[src/rtl/mem_access_unit_if.sv]
// EX-side handshake, data-memory port and writeback bus of the MEM-stage unit.
// "master" is the unit itself (it masters the memory port); "slave" is the surrounding pipeline/memory.
interface mem_access_unit_if #(
    parameter int DATA_W = 19,
    parameter int ADDR_W = 8,
    parameter int REG_W  = 3,
    parameter int CNT_W  = 16
);
    logic              ex_valid;
    logic              ex_ready;
    logic              ex_load;
    logic              ex_store;
    logic [DATA_W-1:0] ex_alu_result;
    logic [DATA_W-1:0] ex_store_data;
    logic [REG_W-1:0]  ex_rd;
    logic              ex_regwrite;

    logic              mem_read;
    logic              mem_write;
    logic [ADDR_W-1:0] mem_addr;
    logic [DATA_W-1:0] mem_wdata;
    logic [DATA_W-1:0] mem_rdata;

    logic              wb_valid;
    logic              wb_regwrite;
    logic [REG_W-1:0]  wb_rd;
    logic [DATA_W-1:0] wb_data;
    logic              wb_is_load;

    logic [CNT_W-1:0]  ld_count;
    logic [CNT_W-1:0]  st_count;
    logic              fault;

    modport master (
        input  ex_valid, ex_load, ex_store, ex_alu_result, ex_store_data, ex_rd, ex_regwrite,
        input  mem_rdata,
        output ex_ready,
        output mem_read, mem_write, mem_addr, mem_wdata,
        output wb_valid, wb_regwrite, wb_rd, wb_data, wb_is_load,
        output ld_count, st_count, fault
    );

    modport slave (
        output ex_valid, ex_load, ex_store, ex_alu_result, ex_store_data, ex_rd, ex_regwrite,
        output mem_rdata,
        input  ex_ready,
        input  mem_read, mem_write, mem_addr, mem_wdata,
        input  wb_valid, wb_regwrite, wb_rd, wb_data, wb_is_load,
        input  ld_count, st_count, fault
    );
endinterface

[src/rtl/mem_access_unit.sv]
// MEM-stage controller: drives the data memory, captures load data, produces MEM/WB results.
// Optional macro MEM_ADDR_CHECK_EN enables out-of-range address faulting.
module mem_access_unit #(
    parameter int DATA_W    = 19,
    parameter int ADDR_W    = 8,
    parameter int REG_W     = 3,
    parameter int MEM_DEPTH = 226,
    parameter int CNT_W     = 16
) (
    input logic              clk,
    input logic              reset,
    mem_access_unit_if.master bus
);

    typedef enum logic [1:0] {IDLE, LD_ISSUE, LD_CAPTURE} state_t;

    localparam logic [DATA_W-1:0] DEPTH_LIM = DATA_W'(MEM_DEPTH);

    state_t           state;
    logic [REG_W-1:0] ld_rd_p1;
    logic             ld_rw_p1;
    logic             ld_flt_p1;
    logic             addr_fault;

    function automatic logic [CNT_W-1:0] sat_inc(input logic [CNT_W-1:0] c);
        return (&c) ? c : c + 1'b1;
    endfunction

    assign bus.ex_ready = (state == IDLE);

`ifdef MEM_ADDR_CHECK_EN
    assign addr_fault = (bus.ex_alu_result >= DEPTH_LIM);
`else
    logic unused_depth;
    assign unused_depth = ^DEPTH_LIM;
    assign addr_fault   = 1'b0;
`endif

    always_ff @(posedge clk or posedge reset) begin
        if (reset) begin
            state           <= IDLE;
            bus.mem_read    <= 1'b0;
            bus.mem_write   <= 1'b0;
            bus.mem_addr    <= '0;
            bus.mem_wdata   <= '0;
            bus.wb_valid    <= 1'b0;
            bus.wb_regwrite <= 1'b0;
            bus.wb_rd       <= '0;
            bus.wb_data     <= '0;
            bus.wb_is_load  <= 1'b0;
            bus.ld_count    <= '0;
            bus.st_count    <= '0;
            bus.fault       <= 1'b0;
            ld_rd_p1        <= '0;
            ld_rw_p1        <= 1'b0;
            ld_flt_p1       <= 1'b0;
        end else begin
            bus.mem_read  <= 1'b0;
            bus.mem_write <= 1'b0;
            bus.wb_valid  <= 1'b0;
            bus.fault     <= 1'b0;
            case (state)
                // Accept stage: ALU and store results retire next cycle, loads start issuing.
                IDLE: begin
                    if (bus.ex_valid) begin
                        if (bus.ex_load) begin
                            state     <= LD_ISSUE;
                            ld_rd_p1  <= bus.ex_rd;
                            ld_rw_p1  <= bus.ex_regwrite;
                            ld_flt_p1 <= addr_fault;
                            if (!addr_fault) begin
                                bus.mem_read <= 1'b1;
                                bus.mem_addr <= bus.ex_alu_result[ADDR_W-1:0];
                            end
                        end else if (bus.ex_store) begin
                            bus.wb_valid    <= 1'b1;
                            bus.wb_regwrite <= 1'b0;
                            bus.wb_is_load  <= 1'b0;
                            bus.fault       <= addr_fault;
                            if (!addr_fault) begin
                                bus.mem_write <= 1'b1;
                                bus.mem_addr  <= bus.ex_alu_result[ADDR_W-1:0];
                                bus.mem_wdata <= bus.ex_store_data;
                                bus.st_count  <= sat_inc(bus.st_count);
                            end
                        end else begin
                            bus.wb_valid    <= 1'b1;
                            bus.wb_data     <= bus.ex_alu_result;
                            bus.wb_rd       <= bus.ex_rd;
                            bus.wb_regwrite <= bus.ex_regwrite;
                            bus.wb_is_load  <= 1'b0;
                        end
                    end
                end
                // Memory registers the read during this cycle.
                LD_ISSUE: state <= LD_CAPTURE;
                // Read data is valid now; retire the load on the next edge.
                LD_CAPTURE: begin
                    state           <= IDLE;
                    bus.wb_valid    <= 1'b1;
                    bus.wb_data     <= ld_flt_p1 ? '0 : bus.mem_rdata;
                    bus.wb_rd       <= ld_rd_p1;
                    bus.wb_regwrite <= ld_rw_p1 && !ld_flt_p1;
                    bus.wb_is_load  <= 1'b1;
                    bus.fault       <= ld_flt_p1;
                    if (!ld_flt_p1)
                        bus.ld_count <= sat_inc(bus.ld_count);
                end
                default: state <= IDLE;
            endcase
        end
    end

endmodule

[src/flat_wrapper.sv]
// flat-port wrapper written by rule: the top's interface ports become plain ports
module mem_access_unit_flat 
#(
    parameter int DATA_W    = 19,
    parameter int ADDR_W    = 8,
    parameter int REG_W     = 3,
    parameter int MEM_DEPTH = 226,
    parameter int CNT_W     = 16
)
  (clk, reset, bus_ex_valid, bus_ex_load, bus_ex_store, bus_ex_alu_result, bus_ex_store_data, bus_ex_rd, bus_ex_regwrite, bus_mem_rdata, bus_ex_ready, bus_mem_read, bus_mem_write, bus_mem_addr, bus_mem_wdata, bus_wb_valid, bus_wb_regwrite, bus_wb_rd, bus_wb_data, bus_wb_is_load, bus_ld_count, bus_st_count, bus_fault);
  mem_access_unit_if #(.DATA_W(DATA_W), .ADDR_W(ADDR_W), .REG_W(REG_W), .CNT_W(CNT_W)) bus_i ();
  input logic clk;
  input logic reset;
  input wire logic [$bits(bus_i.ex_valid)-1:0] bus_ex_valid;
  input wire logic [$bits(bus_i.ex_load)-1:0] bus_ex_load;
  input wire logic [$bits(bus_i.ex_store)-1:0] bus_ex_store;
  input wire logic [$bits(bus_i.ex_alu_result)-1:0] bus_ex_alu_result;
  input wire logic [$bits(bus_i.ex_store_data)-1:0] bus_ex_store_data;
  input wire logic [$bits(bus_i.ex_rd)-1:0] bus_ex_rd;
  input wire logic [$bits(bus_i.ex_regwrite)-1:0] bus_ex_regwrite;
  input wire logic [$bits(bus_i.mem_rdata)-1:0] bus_mem_rdata;
  output wire logic [$bits(bus_i.ex_ready)-1:0] bus_ex_ready;
  output wire logic [$bits(bus_i.mem_read)-1:0] bus_mem_read;
  output wire logic [$bits(bus_i.mem_write)-1:0] bus_mem_write;
  output wire logic [$bits(bus_i.mem_addr)-1:0] bus_mem_addr;
  output wire logic [$bits(bus_i.mem_wdata)-1:0] bus_mem_wdata;
  output wire logic [$bits(bus_i.wb_valid)-1:0] bus_wb_valid;
  output wire logic [$bits(bus_i.wb_regwrite)-1:0] bus_wb_regwrite;
  output wire logic [$bits(bus_i.wb_rd)-1:0] bus_wb_rd;
  output wire logic [$bits(bus_i.wb_data)-1:0] bus_wb_data;
  output wire logic [$bits(bus_i.wb_is_load)-1:0] bus_wb_is_load;
  output wire logic [$bits(bus_i.ld_count)-1:0] bus_ld_count;
  output wire logic [$bits(bus_i.st_count)-1:0] bus_st_count;
  output wire logic [$bits(bus_i.fault)-1:0] bus_fault;
  assign bus_i.ex_valid = bus_ex_valid;
  assign bus_i.ex_load = bus_ex_load;
  assign bus_i.ex_store = bus_ex_store;
  assign bus_i.ex_alu_result = bus_ex_alu_result;
  assign bus_i.ex_store_data = bus_ex_store_data;
  assign bus_i.ex_rd = bus_ex_rd;
  assign bus_i.ex_regwrite = bus_ex_regwrite;
  assign bus_i.mem_rdata = bus_mem_rdata;
  assign bus_ex_ready = bus_i.ex_ready;
  assign bus_mem_read = bus_i.mem_read;
  assign bus_mem_write = bus_i.mem_write;
  assign bus_mem_addr = bus_i.mem_addr;
  assign bus_mem_wdata = bus_i.mem_wdata;
  assign bus_wb_valid = bus_i.wb_valid;
  assign bus_wb_regwrite = bus_i.wb_regwrite;
  assign bus_wb_rd = bus_i.wb_rd;
  assign bus_wb_data = bus_i.wb_data;
  assign bus_wb_is_load = bus_i.wb_is_load;
  assign bus_ld_count = bus_i.ld_count;
  assign bus_st_count = bus_i.st_count;
  assign bus_fault = bus_i.fault;
  mem_access_unit #(.DATA_W(DATA_W), .ADDR_W(ADDR_W), .REG_W(REG_W), .MEM_DEPTH(MEM_DEPTH), .CNT_W(CNT_W)) u_core (.clk(clk), .reset(reset), .bus(bus_i));
endmodule
[config.mk]
export PLATFORM = asap7
export DESIGN_NAME = mem_access_unit_flat
export DESIGN_NICKNAME = d
export VERILOG_FILES = /design/src/rtl/mem_access_unit_if.sv /design/src/rtl/mem_access_unit.sv /design/src/flat_wrapper.sv
export SDC_FILE = /design/constraint.sdc
export NUM_CORES = 1
export LEC_CHECK = 0
export ABC_AREA = 1
export BUFFER_PORTS_ARGS = -buffer_cell BUFx2_ASAP7_75t_R
export CAP_MARGIN = 10
export CORE_UTILIZATION = 54
export CORNER = TC
export CTS_CLUSTER_SIZE = 16
export DETAILED_ROUTE_END_ITERATION = 10
export PLACE_DENSITY = 0.91
export SLEW_MARGIN = 20
export SYNTH_ARGS = -nofsm -noshare
export SYNTH_HDL_FRONTEND = slang
export SYNTH_SLANG_ARGS = --single-unit
[constraint.sdc]
# times in ps, capacitances in fF
create_clock -name clk -period 420 [get_ports clk]
set_input_delay 84 -clock clk [delete_from_list [all_inputs] [get_ports clk]]
set_output_delay 84 -clock clk [all_outputs]
set_load 0.5 [all_outputs]
[asap7_excerpts/config.mk]
# Some lines of asap7/config.mk
# A value set with ?= is a default, which the design's own settings replace.
export DONT_USE_CELLS          = *x1p*_ASAP7* *xp*_ASAP7*
export DONT_USE_CELLS          += SDF* ICG*
export IO_PLACER_H             ?= M4
export IO_PLACER_V             ?= M5
export PLACE_DENSITY ?= 0.60
export MIN_ROUTING_LAYER       ?= M2
export MIN_CLK_ROUTING_LAYER   ?= M4
export MAX_ROUTING_LAYER       ?= M7
[asap7_excerpts/tech.lef]
# Some lines of asap7/lef/asap7_tech_1x_201209.lef
LAYER M1
  TYPE ROUTING ;
  DIRECTION VERTICAL ;
  PITCH 0.036 ;
  WIDTH 0.018 ;
END M1
LAYER M2
  TYPE ROUTING ;
  DIRECTION HORIZONTAL ;
  WIDTH 0.018 ;
  PITCH 0.045 0.036 ;
END M2
LAYER M3
  TYPE ROUTING ;
  DIRECTION VERTICAL ;
  PITCH 0.036 ;
  WIDTH 0.018 ;
END M3
LAYER M4
  TYPE ROUTING ;
  DIRECTION HORIZONTAL ;
  PITCH 0.048 ;
  WIDTH 0.024 ;
END M4
LAYER M5
  TYPE ROUTING ;
  DIRECTION VERTICAL ;
  PITCH 0.048 ;
  WIDTH 0.024 ;
END M5
LAYER M6
  TYPE ROUTING ;
  DIRECTION HORIZONTAL ;
  PITCH 0.064 ;
  WIDTH 0.032 ;
END M6
LAYER M7
  TYPE ROUTING ;
  DIRECTION VERTICAL ;
  PITCH 0.064 ;
  WIDTH 0.032 ;
  TYPE ROUTING ;
  DIRECTION VERTICAL ;
END M7
# Some lines of asap7/lef/asap7sc7p5t_28_R_1x_220121a.lef
SITE asap7sc7p5t
  CLASS CORE ;
  SIZE 0.054 BY 0.270 ;
END asap7sc7p5t
[asap7_excerpts/setRC.tcl]
# Some lines of asap7/setRC.tcl
# kohm/um and fF/um, for estimates until the routed wires are extracted.
set_layer_rc -layer M2 -resistance 4.62311E-02 -capacitance 1.84542E-01
set_layer_rc -layer M3 -resistance 3.63251E-02 -capacitance 1.53955E-01
set_layer_rc -layer M4 -resistance 2.03083E-02 -capacitance 1.89434E-01
set_layer_rc -layer M5 -resistance 1.93005E-02 -capacitance 1.71593E-01
set_layer_rc -layer M6 -resistance 1.18619E-02 -capacitance 1.76146E-01
set_layer_rc -layer M7 -resistance 1.25311E-02 -capacitance 1.47030E-01
set_wire_rc -signal -resistance 3.23151E-02 -capacitance 1.73323E-01
set_wire_rc -clock -resistance 5.13971E-02 -capacitance 1.44549E-01
[asap7_excerpts/cells.lib]
/* Parts of the Liberty data used for synthesis and timing (excerpt, values as in the source). It
   holds, for a selection of cell families, the type with the most total area after synthesis of run
   1. It also covers part of the worst setup path after layout of run 1. Delay tables are given for
   some arcs of that path. Units and nominal conditions, the same in each file, are given once.
   Everything else is left out. */
/* asap7/lib/NLDM/asap7sc7p5t_AO_RVT_TT_nldm_211120.lib.gz */
library (asap7sc7p5t_AO_RVT_TT_nldm_211120) {
  delay_model : table_lookup;
  capacitive_load_unit (1,ff);
  leakage_power_unit : "1pW";
  time_unit : "1ps";
  voltage_unit : "1V";
  nom_temperature : 25;
  nom_voltage : 0.7;
  operating_conditions (PVT_0P7V_25C) {
    process : 1;
    temperature : 25;
    voltage : 0.7;
  }
  cell (AO21x1_ASAP7_75t_R) {
    area : 0.08748;
    leakage_power () {
      value : 121.333;
    }
    pin (Y) {
      direction : output;
      function : "(A1 * A2) + (B)";
      max_capacitance : 46.08;
    }
    pin (A1) {
      direction : input;
      capacitance : 0.556025;
    }
    pin (A2) {
      direction : input;
      capacitance : 0.57002;
    }
    pin (B) {
      direction : input;
      capacitance : 0.570737;
    }
  }
}
/* asap7/lib/NLDM/asap7sc7p5t_INVBUF_RVT_TT_nldm_220122.lib.gz */
library (asap7sc7p5t_INVBUF_RVT_TT_nldm_211120) {
  lu_table_template (delay_template_7x7_x1) {
    variable_1 : input_net_transition;
    variable_2 : total_output_net_capacitance;
  }
  cell (INVx2_ASAP7_75t_R) {
    area : 0.05832;
    pin (Y) {
      direction : output;
      function : "!A";
      max_capacitance : 92.16;
      timing () {
        related_pin : "A";
        timing_sense : negative_unate;
        timing_type : combinational;
        cell_rise (delay_template_7x7_x1) {
          index_1 ("5, 10, 20, 40, 80, 160, 320");
          index_2 ("1.44, 2.88, 5.76, 11.52, 23.04, 46.08, 92.16");
          values ( \
            "6.49347, 9.41474, 15.2047, 26.5584, 49.3146, 94.8683, 185.85", \
            "8.27935, 11.1874, 16.9408, 28.3718, 51.0889, 96.5722, 187.521", \
            "11.0707, 14.8192, 20.7805, 32.1129, 54.7735, 100.292, 191.147", \
            "14.8689, 20.0835, 27.8112, 39.6002, 62.1793, 107.58, 198.812", \
            "20.0249, 27.2426, 38.1003, 53.869, 77.4781, 122.866, 213.88", \
            "27.0267, 36.9854, 52.263, 74.0819, 105.708, 153.744, 243.782", \
            "36.7686, 50.5268, 71.2707, 101.886, 145.512, 209.626, 305.512" \
          );
        }
      }
    }
    pin (A) {
      direction : input;
      capacitance : 1.19281;
    }
  }
}
/* asap7/lib/NLDM/asap7sc7p5t_OA_RVT_TT_nldm_211120.lib.gz */
library (asap7sc7p5t_OA_RVT_TT_nldm_211120) {
  cell (OAI21x1_ASAP7_75t_R) {
    area : 0.11664;
    leakage_power () {
      value : 140.085;
    }
    pin (Y) {
      direction : output;
      function : "(!A1 * !A2) + (!B)";
      max_capacitance : 46.08;
    }
    pin (A1) {
      direction : input;
      capacitance : 1.1124;
    }
    pin (A2) {
      direction : input;
      capacitance : 0.952497;
    }
    pin (B) {
      direction : input;
      capacitance : 1.25069;
    }
  }
}
/* asap7/lib/NLDM/asap7sc7p5t_SEQ_RVT_TT_nldm_220123.lib */
library (asap7sc7p5t_SEQ_RVT_TT_nldm_220123) {
  lu_table_template (delay_template_7x7) {
    variable_1 : input_net_transition;
    variable_2 : total_output_net_capacitance;
  }
  cell (DFFASRHQNx1_ASAP7_75t_R) {
    area : 0.37908;
    leakage_power () {
      value : 288.555;
    }
    pin (QN) {
      direction : output;
      function : "IQN";
      max_capacitance : 46.08;
      timing () {
        related_pin : "CLK";
        timing_sense : non_unate;
        timing_type : rising_edge;
        cell_fall (delay_template_7x7) {
          index_1 ("5, 10, 20, 40, 80, 160, 320");
          index_2 ("0.72, 1.44, 2.88, 5.76, 11.52, 23.04, 46.08");
          values ( \
            "52.3163, 58.133, 67.2161, 80.6453, 102.26, 141.037, 216.121", \
            "54.0278, 59.8579, 68.9454, 82.3745, 103.994, 142.767, 217.848", \
            "57.3852, 63.2169, 72.3062, 85.7377, 107.359, 146.133, 221.215", \
            "63.0432, 68.8819, 77.9739, 91.4094, 113.046, 151.79, 226.828", \
            "71.2421, 77.1001, 86.1947, 99.6339, 121.274, 160.028, 235.072", \
            "82.509, 88.3227, 97.4044, 110.844, 132.466, 171.227, 246.26", \
            "97.6352, 103.419, 112.47, 125.896, 147.549, 186.348, 261.403" \
          );
        }
      }
    }
    pin (CLK) {
      direction : input;
      capacitance : 0.462899;
    }
    pin (D) {
      direction : input;
      capacitance : 0.561679;
    }
    pin (RESETN) {
      direction : input;
      capacitance : 0.73979;
    }
    pin (SETN) {
      direction : input;
      capacitance : 1.07945;
    }
    ff (IQN,IQNN) {
      clear : "!SETN";
      clocked_on : "CLK";
      next_state : "!D";
      preset : "!RESETN";
    }
  }
}
/* asap7/lib/NLDM/asap7sc7p5t_SIMPLE_RVT_TT_nldm_211120.lib.gz */
library (asap7sc7p5t_SIMPLE_RVT_TT_nldm_211120) {
  lu_table_template (delay_template_7x7_x1) {
    variable_1 : input_net_transition;
    variable_2 : total_output_net_capacitance;
  }
  cell (NAND2x1_ASAP7_75t_R) {
    area : 0.08748;
    leakage_power () {
      value : 91.2355;
    }
    pin (Y) {
      direction : output;
      function : "(!A) + (!B)";
      max_capacitance : 46.08;
    }
    pin (A) {
      direction : input;
      capacitance : 0.990183;
    }
    pin (B) {
      direction : input;
      capacitance : 0.990331;
    }
  }
  cell (NOR2x2_ASAP7_75t_R) {
    area : 0.1458;
    pin (Y) {
      direction : output;
      function : "(!A * !B)";
      max_capacitance : 92.16;
      timing () {
        related_pin : "A";
        timing_sense : negative_unate;
        timing_type : combinational;
        cell_fall (delay_template_7x7_x1) {
          index_1 ("5, 10, 20, 40, 80, 160, 320");
          index_2 ("1.44, 2.88, 5.76, 11.52, 23.04, 46.08, 92.16");
          values ( \
            "8.76278, 11.2455, 16.0231, 25.4734, 44.2764, 81.7924, 156.787", \
            "10.4477, 12.9059, 17.7242, 27.2258, 45.9804, 83.4659, 158.431", \
            "13.5865, 16.426, 21.2654, 30.7164, 49.3939, 86.9304, 161.945", \
            "18.053, 21.9103, 27.9938, 37.7915, 56.8479, 94.0475, 168.771", \
            "24.284, 29.2631, 37.7358, 50.7992, 71.1425, 108.77, 183.167", \
            "32.8852, 39.7277, 51.1371, 69.0059, 96.1744, 137.75, 212.391", \
            "44.9719, 53.9471, 69.1675, 93.7369, 130.099, 186.405, 269.296" \
          );
        }
      }
    }
    pin (A) {
      direction : input;
      capacitance : 1.93079;
    }
    pin (B) {
      direction : input;
      capacitance : 2.05083;
    }
  }
  cell (XOR2x2_ASAP7_75t_R) {
    area : 0.16038;
    leakage_power () {
      value : 239.295;
    }
    pin (Y) {
      direction : output;
      function : "(A * !B) + (!A * B)";
      max_capacitance : 92.16;
    }
    pin (A) {
      direction : input;
      capacitance : 0.920837;
    }
    pin (B) {
      direction : input;
      capacitance : 0.972031;
    }
  }
}
; The excerpt's cells in the synthesized netlist of run 1
[synth_cells_by_type]
columns = cell_type, count, area_um2
row1 = DFFASRHQNx1, 92, 34.875
row2 = NAND2x1, 58, 5.074
row3 = OAI21x1, 40, 4.666
row4 = XOR2x2, 28, 4.491
row5 = AO21x1, 50, 4.374
row6 = NOR2x2, 6, 0.875
row7 = INVx2, 3, 0.175
row8 = types not in the excerpt (20), 256, 19.596
row9 = all cells, 533, 74.125

; Cell delays on the worst setup path of the routed design of run 1
; Loads are pin plus wire capacitance. Wire resistance can move a delay away from a plain table lookup.
[layout_path_start]
path_kind = register to register
launch_clk_at_ps = 64.7
[layout_arcs]
columns = cell_type, pins, edge_in_out, input_wire_delay_ps, input_slew_ps, fanout, output_load_fF, arc_delay_ps
row1 = DFFASRHQNx1, CLK -> QN, rise -> fall, 0.0, 25.8, 3, 3.09, 74.8
row2 = INVx2, A -> Y, fall -> rise, 0.2, 40.0, 2, 2.65, 19.2
row3 = NOR2x2, B -> Y, rise -> fall, 0.2, 22.1, 14, 11.03, 27.4
row4 = INVx2, A -> Y, fall -> rise, 2.8, 52.4, 40, 38.57, 85.1
row5 = NOR2x2, A -> Y, rise -> fall, 22.2, 202.3, 3, 4.25, 49.3
row6 = INVx3, A -> Y, fall -> rise, 0.3, 54.3, 12, 14.11, 39.0
row7 = OAI21x1, A2 -> Y, rise -> fall, 2.8, 55.2, 1, 0.87, 16.2
[layout_capture]
arrival_time_ps = 404.3
required_time_ps = 478.8
slack_ps = 74.6

==> flow_summary.toml, run 1 <==
[timing]
setup-tns-final_ps = 0
slew_headroom = 0.361
rsz0062_at_grt = "false"
worst_slew_pin_slew_ps = 205
finalClockSkew_ps = 4.48
fin_crit_ps = 345
slew_viol_final = 0
hold_viol = 0
fmax_ghz = 2.89
post-route-period-util = 0.822
finalSetupViolations = 0

[synthesis]
ys_warn_count = 1
syn_inst = 533
synth_xor_area_frac = 0.0627
yosys.area_share.adder = 0
synthArstFlopShare = 1.00
avgSynthCellArea_um2 = 0.139
yosysMostFrequentCell = "INVx1"
synthTopCellsByCount = "INVx1, DFFASRHQNx1, NAND2x1, AO21x1, OAI21x1"
ys_seq_area_frac = 0.470
synth_comb_area_leader = "simple AND/OR/NAND/NOR gates"
synth_area_leaders = "DFFASRHQNx1, NAND2x1, OAI21x1, XOR2x2, AO21x1"
synth_area_leader_cell = "DFFASRHQNx1"
synth_area_um2 = 74.1
yosys.area_share.simple = 0.204
synth_compound_area_frac = 0.168
synth.distinct_cells = 27
ys.flop_type = "DFFASRHQNx1"
ys_seq_elements = 92
synth_top_area_share = 0.470

[setup_path]
startpoint_type = "flip-flop"
endpoint_kind = "flip-flop"
arrival_ps = 404
r2r_cells = 6
critical_path_class = "reg2reg"
critPathSlowestCell = "INVx2"
crit_chain = "INVx2 -> NOR2x2 -> INVx2 -> NOR2x2 -> INVx3 -> OAI21x1"
cp_top_family = "buffers and inverters"
crit_buf_inv = 3
path_depth = 6
slowest_delay_ps = 85
critPathMaxFanout = 40
required_ps = 479

[place]
portBuffers = 152
dp_hpwl_um = 1120
place_congestion = 0.567

[detailed_routing]
dr.max_layer_used = "M5"
drtIter0Drc = 168
detail_route.wl_per_cell_um = 1.70
routed_wl_um = 1460
ant_nets = 0
wl_m4_um = 166
viasPerCell = 6.18
via_count = 5301
wl_m2_um = 530
firstDrtPassIters = 3
m3_wirelength_um = 694
drcViolationCount = 0

[final_layout]
drive_above_1_share = 0.355
syn_to_final_growth_pct = 23.4
diodes = 0
post-route-util = 0.675
layout.nets = 833

[hold_path]
hp-class = "in2reg"
min_path_cells = 2

[clocking]
cts_buffer_depth = 2
clockRootBuffer = "BUFx4"
hold_buffers = 0
cts_sinks = 92
cts_buffers = 9
cts_resized = 0
clkLatencyLatePin_ps = 66
cts_setup_buffers = 0
h-tree-depth = 3
clk_pin_slew_worst_paths_ps = 27
cts_tree = "built"

[global_routing]
grt_pass1_wl_um = 2370
grtUsageTotal = 0.0959
grt_pass1_vias = 5012
grt_max_degree = 50
globalRouteOverflowTotal = 0

[floorplanning]
io_pins = 154
die_w_um = 13.7
start_util = 0.547
die_y_um = 13.7
core-area_um2 = 135
die-area_um2 = 188
rows = 43

[flow_run]
maxCapViolations = 0

[power]
p_per_area_nw_per_um2 = 7860
p_leak_uw = 0.0626
irDropWorstVdd_v = 0.00335

[outcome]
outcome = "finished clean"
-- routing by layer --
layer,vias to the layer above,GRT usage
M7,-,0
M6,0,0
M5,0,0.0374
M4,86,0.0329
M3,386,0.182
M2,2823,0.221
M1,2006,-
-- layout make-up --
type,instances,area [um2]
fillers,642,43.9
flip-flops and latches,92,34.9
multi-input cells,310,32.2
repair buffers,157,11.6
inverters,104,4.67
tie cells,93,4.07
well taps,86,2.51
clock buffers,10,1.09
clock inverters,6,0.467
-- sequential cells by signal, summed over array words and instances (netlist names) --
name                    count
u_core.bus.wb_rd            3
u_core.bus.wb_regwrite      1
u_core.bus.mem_wdata       19
u_core.bus.ld_count        16
u_core.bus.wb_data         19
u_core.bus.mem_write        1
u_core.ld_rw_p1             1
u_core.bus.wb_is_load       1
u_core.ld_rd_p1             3
u_core.state                2
u_core.bus.wb_valid         1
u_core.bus.mem_addr         8
u_core.bus.st_count        16
u_core.bus.mem_read         1
-- layout by cell type, fill, tap and decap left out, drive strengths merged, types with 28 or more instances in the layout --
cell | Yosys | routed
BUF | 25 | 167
INV | 104 | 110
DFFASRHQN | 92 | 92
TIEHI | 1 | 92
NAND2 | 62 | 62
AO21 | 50 | 50
OAI21 | 40 | 40
NOR2 | 35 | 35
OA21 | 31 | 31
XOR2 | 28 | 28
-- worst register-to-register path: stages, from the launching register on --
cell	delay (ps)
DFFASRHQNx1	75
INVx2	19
NOR2x2	28
INVx2	88
NOR2x2	72
INVx3	39
OAI21x1	19
-- per-stage QoR --
step	cells	total power, uW	hold WS, ps	setup WS (ps)	instance area, um2
after CTS	858	722	34.8	83.1	91.5
after floorplan	624	504	53.5	93.3	78.1
final	858	719	36.7	74.6	91.5
after detailed placement	842	584	58.0	78.4	89.9
after global placement	842	579	56.2	85.4	89.9
after global routing	858	746	32.3	58.4	91.5
-- logic make-up after synthesis --
logic type / Yosys count
AOI/OAI and AO/OA: 123
other: 2
buffers and inverters: 129
xor gates and xnor gates: 29
and+or+nand+nor: 158
DFF: 92
-- power by group --
group	switching, uW	total [uW]	internal [uW]	leakage (uW)
Clock	88.8	142	53.0	0.00182
Combinational	117	255	138	0.0452
Sequential	44.3	322	278	0.0155
Total	250	719	469	0.0626
-- worst paths after layout --
| path | from | endpoint | slack [ps] |
|---|---|---|---|
| max | u_core.state[0] | u_core.bus.ld_count[11] | 75 |
| min | bus_ex_rd[1] | u_core.ld_rd_p1[1] | 37 |
| max reg2reg | u_core.state[0] | u_core.bus.ld_count[11] | 75 |
| min reg2reg | u_core.bus.st_count[15] | u_core.bus.st_count[15] | 56 |
| max in group asynchronous | reset | u_core.bus.st_count[12] | 261 |
| min in group asynchronous | reset | u_core.bus.mem_addr[3] | 42 |
No activity file was read; power rests on OpenSTA's default activity.
==> inputs of run 2 (changes only) <==
Clock period 420 ps to 350 ps, I/O delays scaled along.
==> run 2 against run 1 <==
Sequential share of layout area shrank 0.40 points. First-iteration DRC count shrank 28%. Critical path type unchanged. Combinational power grew 22%. Largest power group unchanged. Critical path depth is the same. Highest routed layer unchanged.
==> flow_summary.toml, run 2 (synthesized netlist as in run 1, its figures left out) <==
[floorplanning]
start_util = 0.547
die-area_um2 = 188
core-area_um2 = 135
rows = 43
die_w_um = 13.7
die_y_um = 13.7
io_pins = 154

[timing]
fin_crit_ps = 316
rsz0062_at_grt = "false"
finalClockSkew_ps = 4.55
fmax_ghz = 3.16
hold_viol = 0
layout_setup_ws_ps = 34.0
setup-tns-final_ps = 0
slew_viol_final = 0
post-route-period-util = 0.903
slew_headroom = 0.571
worst_slew_pin_slew_ps = 137
finalSetupViolations = 0

[detailed_routing]
firstDrtPassIters = 4
ant_nets = 0
detail_route.wl_per_cell_um = 1.74
drcViolationCount = 0
routed_wl_um = 1500
via_count = 5374
viasPerCell = 6.21
drtIter0Drc = 121

[setup_path]
critPathMaxFanout = 20
crit_buf_inv = 2
slowest_delay_ps = 75
endpoint_kind = "flip-flop"
critPathSlowestCell = "DFFASRHQNx1"
startpoint_type = "flip-flop"
crit_chain = "INVx2 -> NOR2x2 -> AO21x1 -> NAND2x2 -> BUFx6f -> OA21x2"
critical_path_class = "reg2reg"
arrival_ps = 365
required_ps = 399
cp_top_family = "simple AND/OR/NAND/NOR gates"
r2r_setup_slack_ps = 34

[power]
p_seq_frac = 0.434
power.internal_uw = 587
p_leak_uw = 0.0643
clock_power_share = 0.216
combinationalPowerShare = 0.350
p_sw_uw = 303
swShare = 0.340
p_per_area_nw_per_um2 = 9620
irDropWorstVdd_v = 0.00391

[global_routing]
globalRouteOverflowTotal = 0
grt_pass1_wl_um = 2420
grt_max_degree = 44
grtUsageTotal = 0.0983
grt_pass1_vias = 5113

[clocking]
cts_sinks = 92
clkLatencyLatePin_ps = 66
clockRootBuffer = "BUFx4"
clk_pin_slew_worst_paths_ps = 26
h-tree-depth = 3
cts_tree = "built"
cts_buffers = 9
cts_resized = 0
cts_buffer_depth = 2
cts_setup_buffers = 0
hold_buffers = 0

[final_layout]
nFillCells = 688
diodes = 0
top_regs = "u_core.bus.mem_wdata x19, u_core.bus.wb_data x19"
final_common_cell = "BUFx2"
layout.nets = 840
ff_latch_area_um2 = 34.9
multi_input_area_um2 = 32.2
syn_to_final_growth_pct = 24.7
final_cell_mix = "BUFx2, INVx1, DFFASRHQNx1, TIEHIx1, NAND2x1"
drive_above_1_share = 0.361

[flow_run]
maxCapViolations = 0

[place]
portBuffers = 152
place_congestion = 0.570
dp_slack_ps = 43.2
dp_hpwl_um = 1190

[hold_path]
hp-class = "in2async"

[outcome]
outcome = "finished clean"
[run 2: final cells by class]
| cell class | instances | area share |
|---|---|---|
| sequential | 92 | 0.377 |
| multi-input combinational | 310 | 0.349 |
| timing repair buffer | 164 | 0.132 |
| inverter | 104 | 0.0505 |
| tie | 93 | 0.0440 |
| tap | 86 | 0.0271 |
| clock buffer | 12 | 0.0162 |
| clock inverter | 4 | 0.00379 |
[run 2: power by group through the flow]
stage / clock network [uW] / logic [uW] / registers, uW
floorplan: 0 / 218 / 387
global placement: 0 / 306 / 392
detailed placement: 0 / 312 / 394
CTS: 195 / 313 / 386
global route: 205 / 328 / 390
finish: 192 / 311 / 386
[run 2: final timing paths]
kind | cells after the start | start | end
hold reg to reg | 1 | u_core.bus.st_count[15] | u_core.bus.st_count[15]
setup reg to reg | 6 | u_core.state[0] | u_core.bus.wb_data[12]
max in group asynchronous | 3 | reset | u_core.bus.st_count[3]
hold / removal | 2 | reset | u_core.ld_rw_p1
min in group clk | 2 | bus_ex_rd[2] | u_core.ld_rd_p1[2]
setup / recovery | 6 | u_core.state[0] | u_core.bus.wb_data[12]
[run 2: metal layers]
| metal | vias to the layer above | GRT usage | wire length, um |
|---|---|---|---|
| M7 | - | 0 | 0 |
| M6 | 0 | 0 | 0 |
| M5 | 0 | 0.0391 | 71 |
| M4 | 88 | 0.0300 | 164 |
| M3 | 420 | 0.197 | 746 |
| M2 | 2846 | 0.217 | 522 |
| M1 | 2020 | - | - |
[run 2: metrics by stage]
| step | instance area, um2 | hold slack, ps | total power (uW) | cells | utilization |
|---|---|---|---|---|---|
| after floorplan | 78.1 | 53.5 | 605 | 624 | - |
| after global placement | 90.6 | 55.9 | 698 | 849 | 0.669 |
| after detailed placement | 90.6 | 57.7 | 706 | 849 | 0.669 |
| after CTS | 92.4 | 21.2 | 894 | 865 | 0.683 |
| after global routing | 92.4 | 19.2 | 923 | 865 | 0.683 |
| final | 92.4 | 20.0 | 889 | 865 | 0.683 |
==> inputs of run 3 (changes only) <==
Settings changed: CELL_PAD_IN_SITES_DETAIL_PLACEMENT from default to 1, CELL_PAD_IN_SITES_GLOBAL_PLACEMENT from default to 2, CORE_UTILIZATION 54 to 35, PLACE_DENSITY 0.91 to 0.92.
==> run 3 against run 2 <==
Combinational power about the same. Clock skew increased by 1.1 ps. Total power decreased by 1.9%. Die area increased by 46%. Count of clock-buffer cells in the layout increased by 1. Sequential share of layout area decreased by 0.12 points. Flip-flop and latch count unchanged. Setup slack improved by 18 ps. Utilization decreased by 24 points. Critical path depth increased by 1. Largest cell class unchanged.
==> flow_summary.toml, run 3 (synthesized netlist as in run 1, its figures left out) <==
[final_layout]
syn_to_final_growth_pct = 25.1
diodes = 0
final_common_cell = "BUFx2"
layout.nets = 841
drive_above_1_share = 0.360
top_regs = "u_core.bus.mem_wdata x19, u_core.bus.wb_data x19"
final_cell_mix = "BUFx2, INVx1, DFFASRHQNx1, TIEHIx1, NAND2x1"
fin_area_um2 = 92.7

[global_routing]
globalRouteOverflowTotal = 0
grt_pass1_wl_um = 2560
grtUsageTotal = 0.0718
grt_pass1_vias = 5152
grt_max_degree = 41

[floorplanning]
io_pins = 154
start_util = 0.357
core-area_um2 = 208
die_y_um = 16.6
die-area_um2 = 274
die_w_um = 16.6
rows = 53

[detailed_routing]
via_count = 5218
routed_wl_um = 1610
drtIter0Drc = 79
drcViolationCount = 0
ant_nets = 0
firstDrtPassIters = 2
viasPerCell = 5.90
detail_route.wl_per_cell_um = 1.82

[setup_path]
cp_top_family = "simple AND/OR/NAND/NOR gates"
required_ps = 394
crit_buf_inv = 0
critical_path_class = "reg2reg"
startpoint = "u_core.bus.st_count[1]"
crit_chain = "NOR2x1 -> NAND2x2 -> NOR2x2 -> NAND2x1 -> OAI21x1 -> NAND2x1 -> OAI21x1"
critPathMaxFanout = 12
r2r_cells = 7
crit_end = "u_core.bus.st_count[10]"
timing.rr.end = "u_core.bus.st_count[10]"
slowest_delay_ps = 79
critPathSlowestCell = "DFFASRHQNx1"
path_depth = 7
arrival_ps = 343
critical_path.reg2reg.startpoint = "u_core.bus.st_count[1]"
endpoint_kind = "flip-flop"
r2r_setup_slack_ps = 52
startpoint_type = "flip-flop"

[place]
place_congestion = 0.543
postPlaceCellArea_um2 = 91.2
portBuffers = 152
dp_hpwl_um = 1230

[hold_path]
hp-class = "in2reg"
min_path_cells = 2

[timing]
fin_crit_ps = 298
finalClockSkew_ps = 5.64
fmax_ghz = 3.36
rsz0062_at_grt = "false"
worst_slew_pin_slew_ps = 132
hold_viol = 0
post-route-period-util = 0.852
finalSetupViolations = 0
setup-tns-final_ps = 0
slew_viol_final = 0
slew_headroom = 0.587

[power]
p_leak_uw = 0.0639
p_per_area_nw_per_um2 = 9400
irDropWorstVdd_v = 0.00196

[clocking]
cts_buffer_depth = 2
hold_buffers = 0
cts_buffers = 9
h-tree-depth = 3
cts_tree = "built"
cts_resized = 0
clkLatencyLatePin_ps = 66
cts_setup_buffers = 0
cts_sinks = 92
clockRootBuffer = "BUFx4"
clk_pin_slew_worst_paths_ps = 26

[outcome]
outcome = "finished clean"

[flow_run]
maxCapViolations = 0
-- run 3: changes by cell type in the layout (fill, tap and decap cells not counted) --
cell / previous run / this run
BUFx2: 152 / 154
BUFx3: 10 / 12
BUFx6f: 2 / 1
BUFx8: 1 / 0
INVx3: 4 / 3
INVx4: 1 / 0
INVx6: 1 / 0
-- run 3: power by group --
| group | internal, uW | switching [uW] |
|---|---|---|
| sequential | 334 | 50.1 |
| clock | 77.1 | 100 |
| combinational | 167 | 143 |
-- run 3: how the worst min path moves through the flow --
stage | from | end | slack (ps)
after floorplan | u_core.bus.st_count[15] | u_core.bus.st_count[15] | 54
after global placement | u_core.bus.st_count[15] | u_core.bus.st_count[15] | 56
after detailed placement | u_core.bus.st_count[15] | u_core.bus.st_count[15] | 56
after CTS | bus_ex_rd[2] | u_core.ld_rd_p1[2] | 21
after global routing | bus_ex_rd[2] | u_core.ld_rd_p1[2] | 19
final | bus_ex_rd[2] | u_core.ld_rd_p1[2] | 23
-- run 3: final cells by class --
class | instances | area [um2]
fillers | 1409 | 115
flip-flops and latches | 92 | 34.9
multi-input cells | 310 | 32.2
repair buffers | 165 | 12.3
inverters | 104 | 4.67
tie cells | 93 | 4.07
well taps | 106 | 3.09
clock buffers | 13 | 1.47
clock inverters | 1 | 0.0729
-- run 3: metrics by stage --
stage / hold slack, ps / utilization / std cells / total power, uW / setup slack, ps
floorplan: 53.5 / - / 624 / 605 / 37.3
global placement: 55.8 / 0.439 / 870 / 703 / 58.2
detailed placement: 56.0 / 0.439 / 870 / 707 / 52.4
CTS: 21.4 / 0.446 / 884 / 883 / 50.5
global route: 18.9 / 0.446 / 884 / 910 / 38.4
finish: 23.5 / 0.446 / 884 / 872 / 51.9
-- run 3: worst register-to-register path, stage by stage, from the launching register on --
cell	delay, ps
DFFASRHQNx1	79
NOR2x1	40
NAND2x2	24
NOR2x2	22
NAND2x1	13
OAI21x1	64
NAND2x1	25
OAI21x1	12
-- run 3: per-layer routing --
| layer | GRT usage | up-vias | wire [um] |
|---|---|---|---|
| M1 | - | 2020 | - |
| M2 | 0.165 | 2862 | 678 |
| M3 | 0.139 | 246 | 753 |
| M4 | 0.0208 | 86 | 99 |
| M5 | 0.0278 | 2 | 74 |
| M6 | 0 | 2 | 0 |
| M7 | 0 | - | 0 |
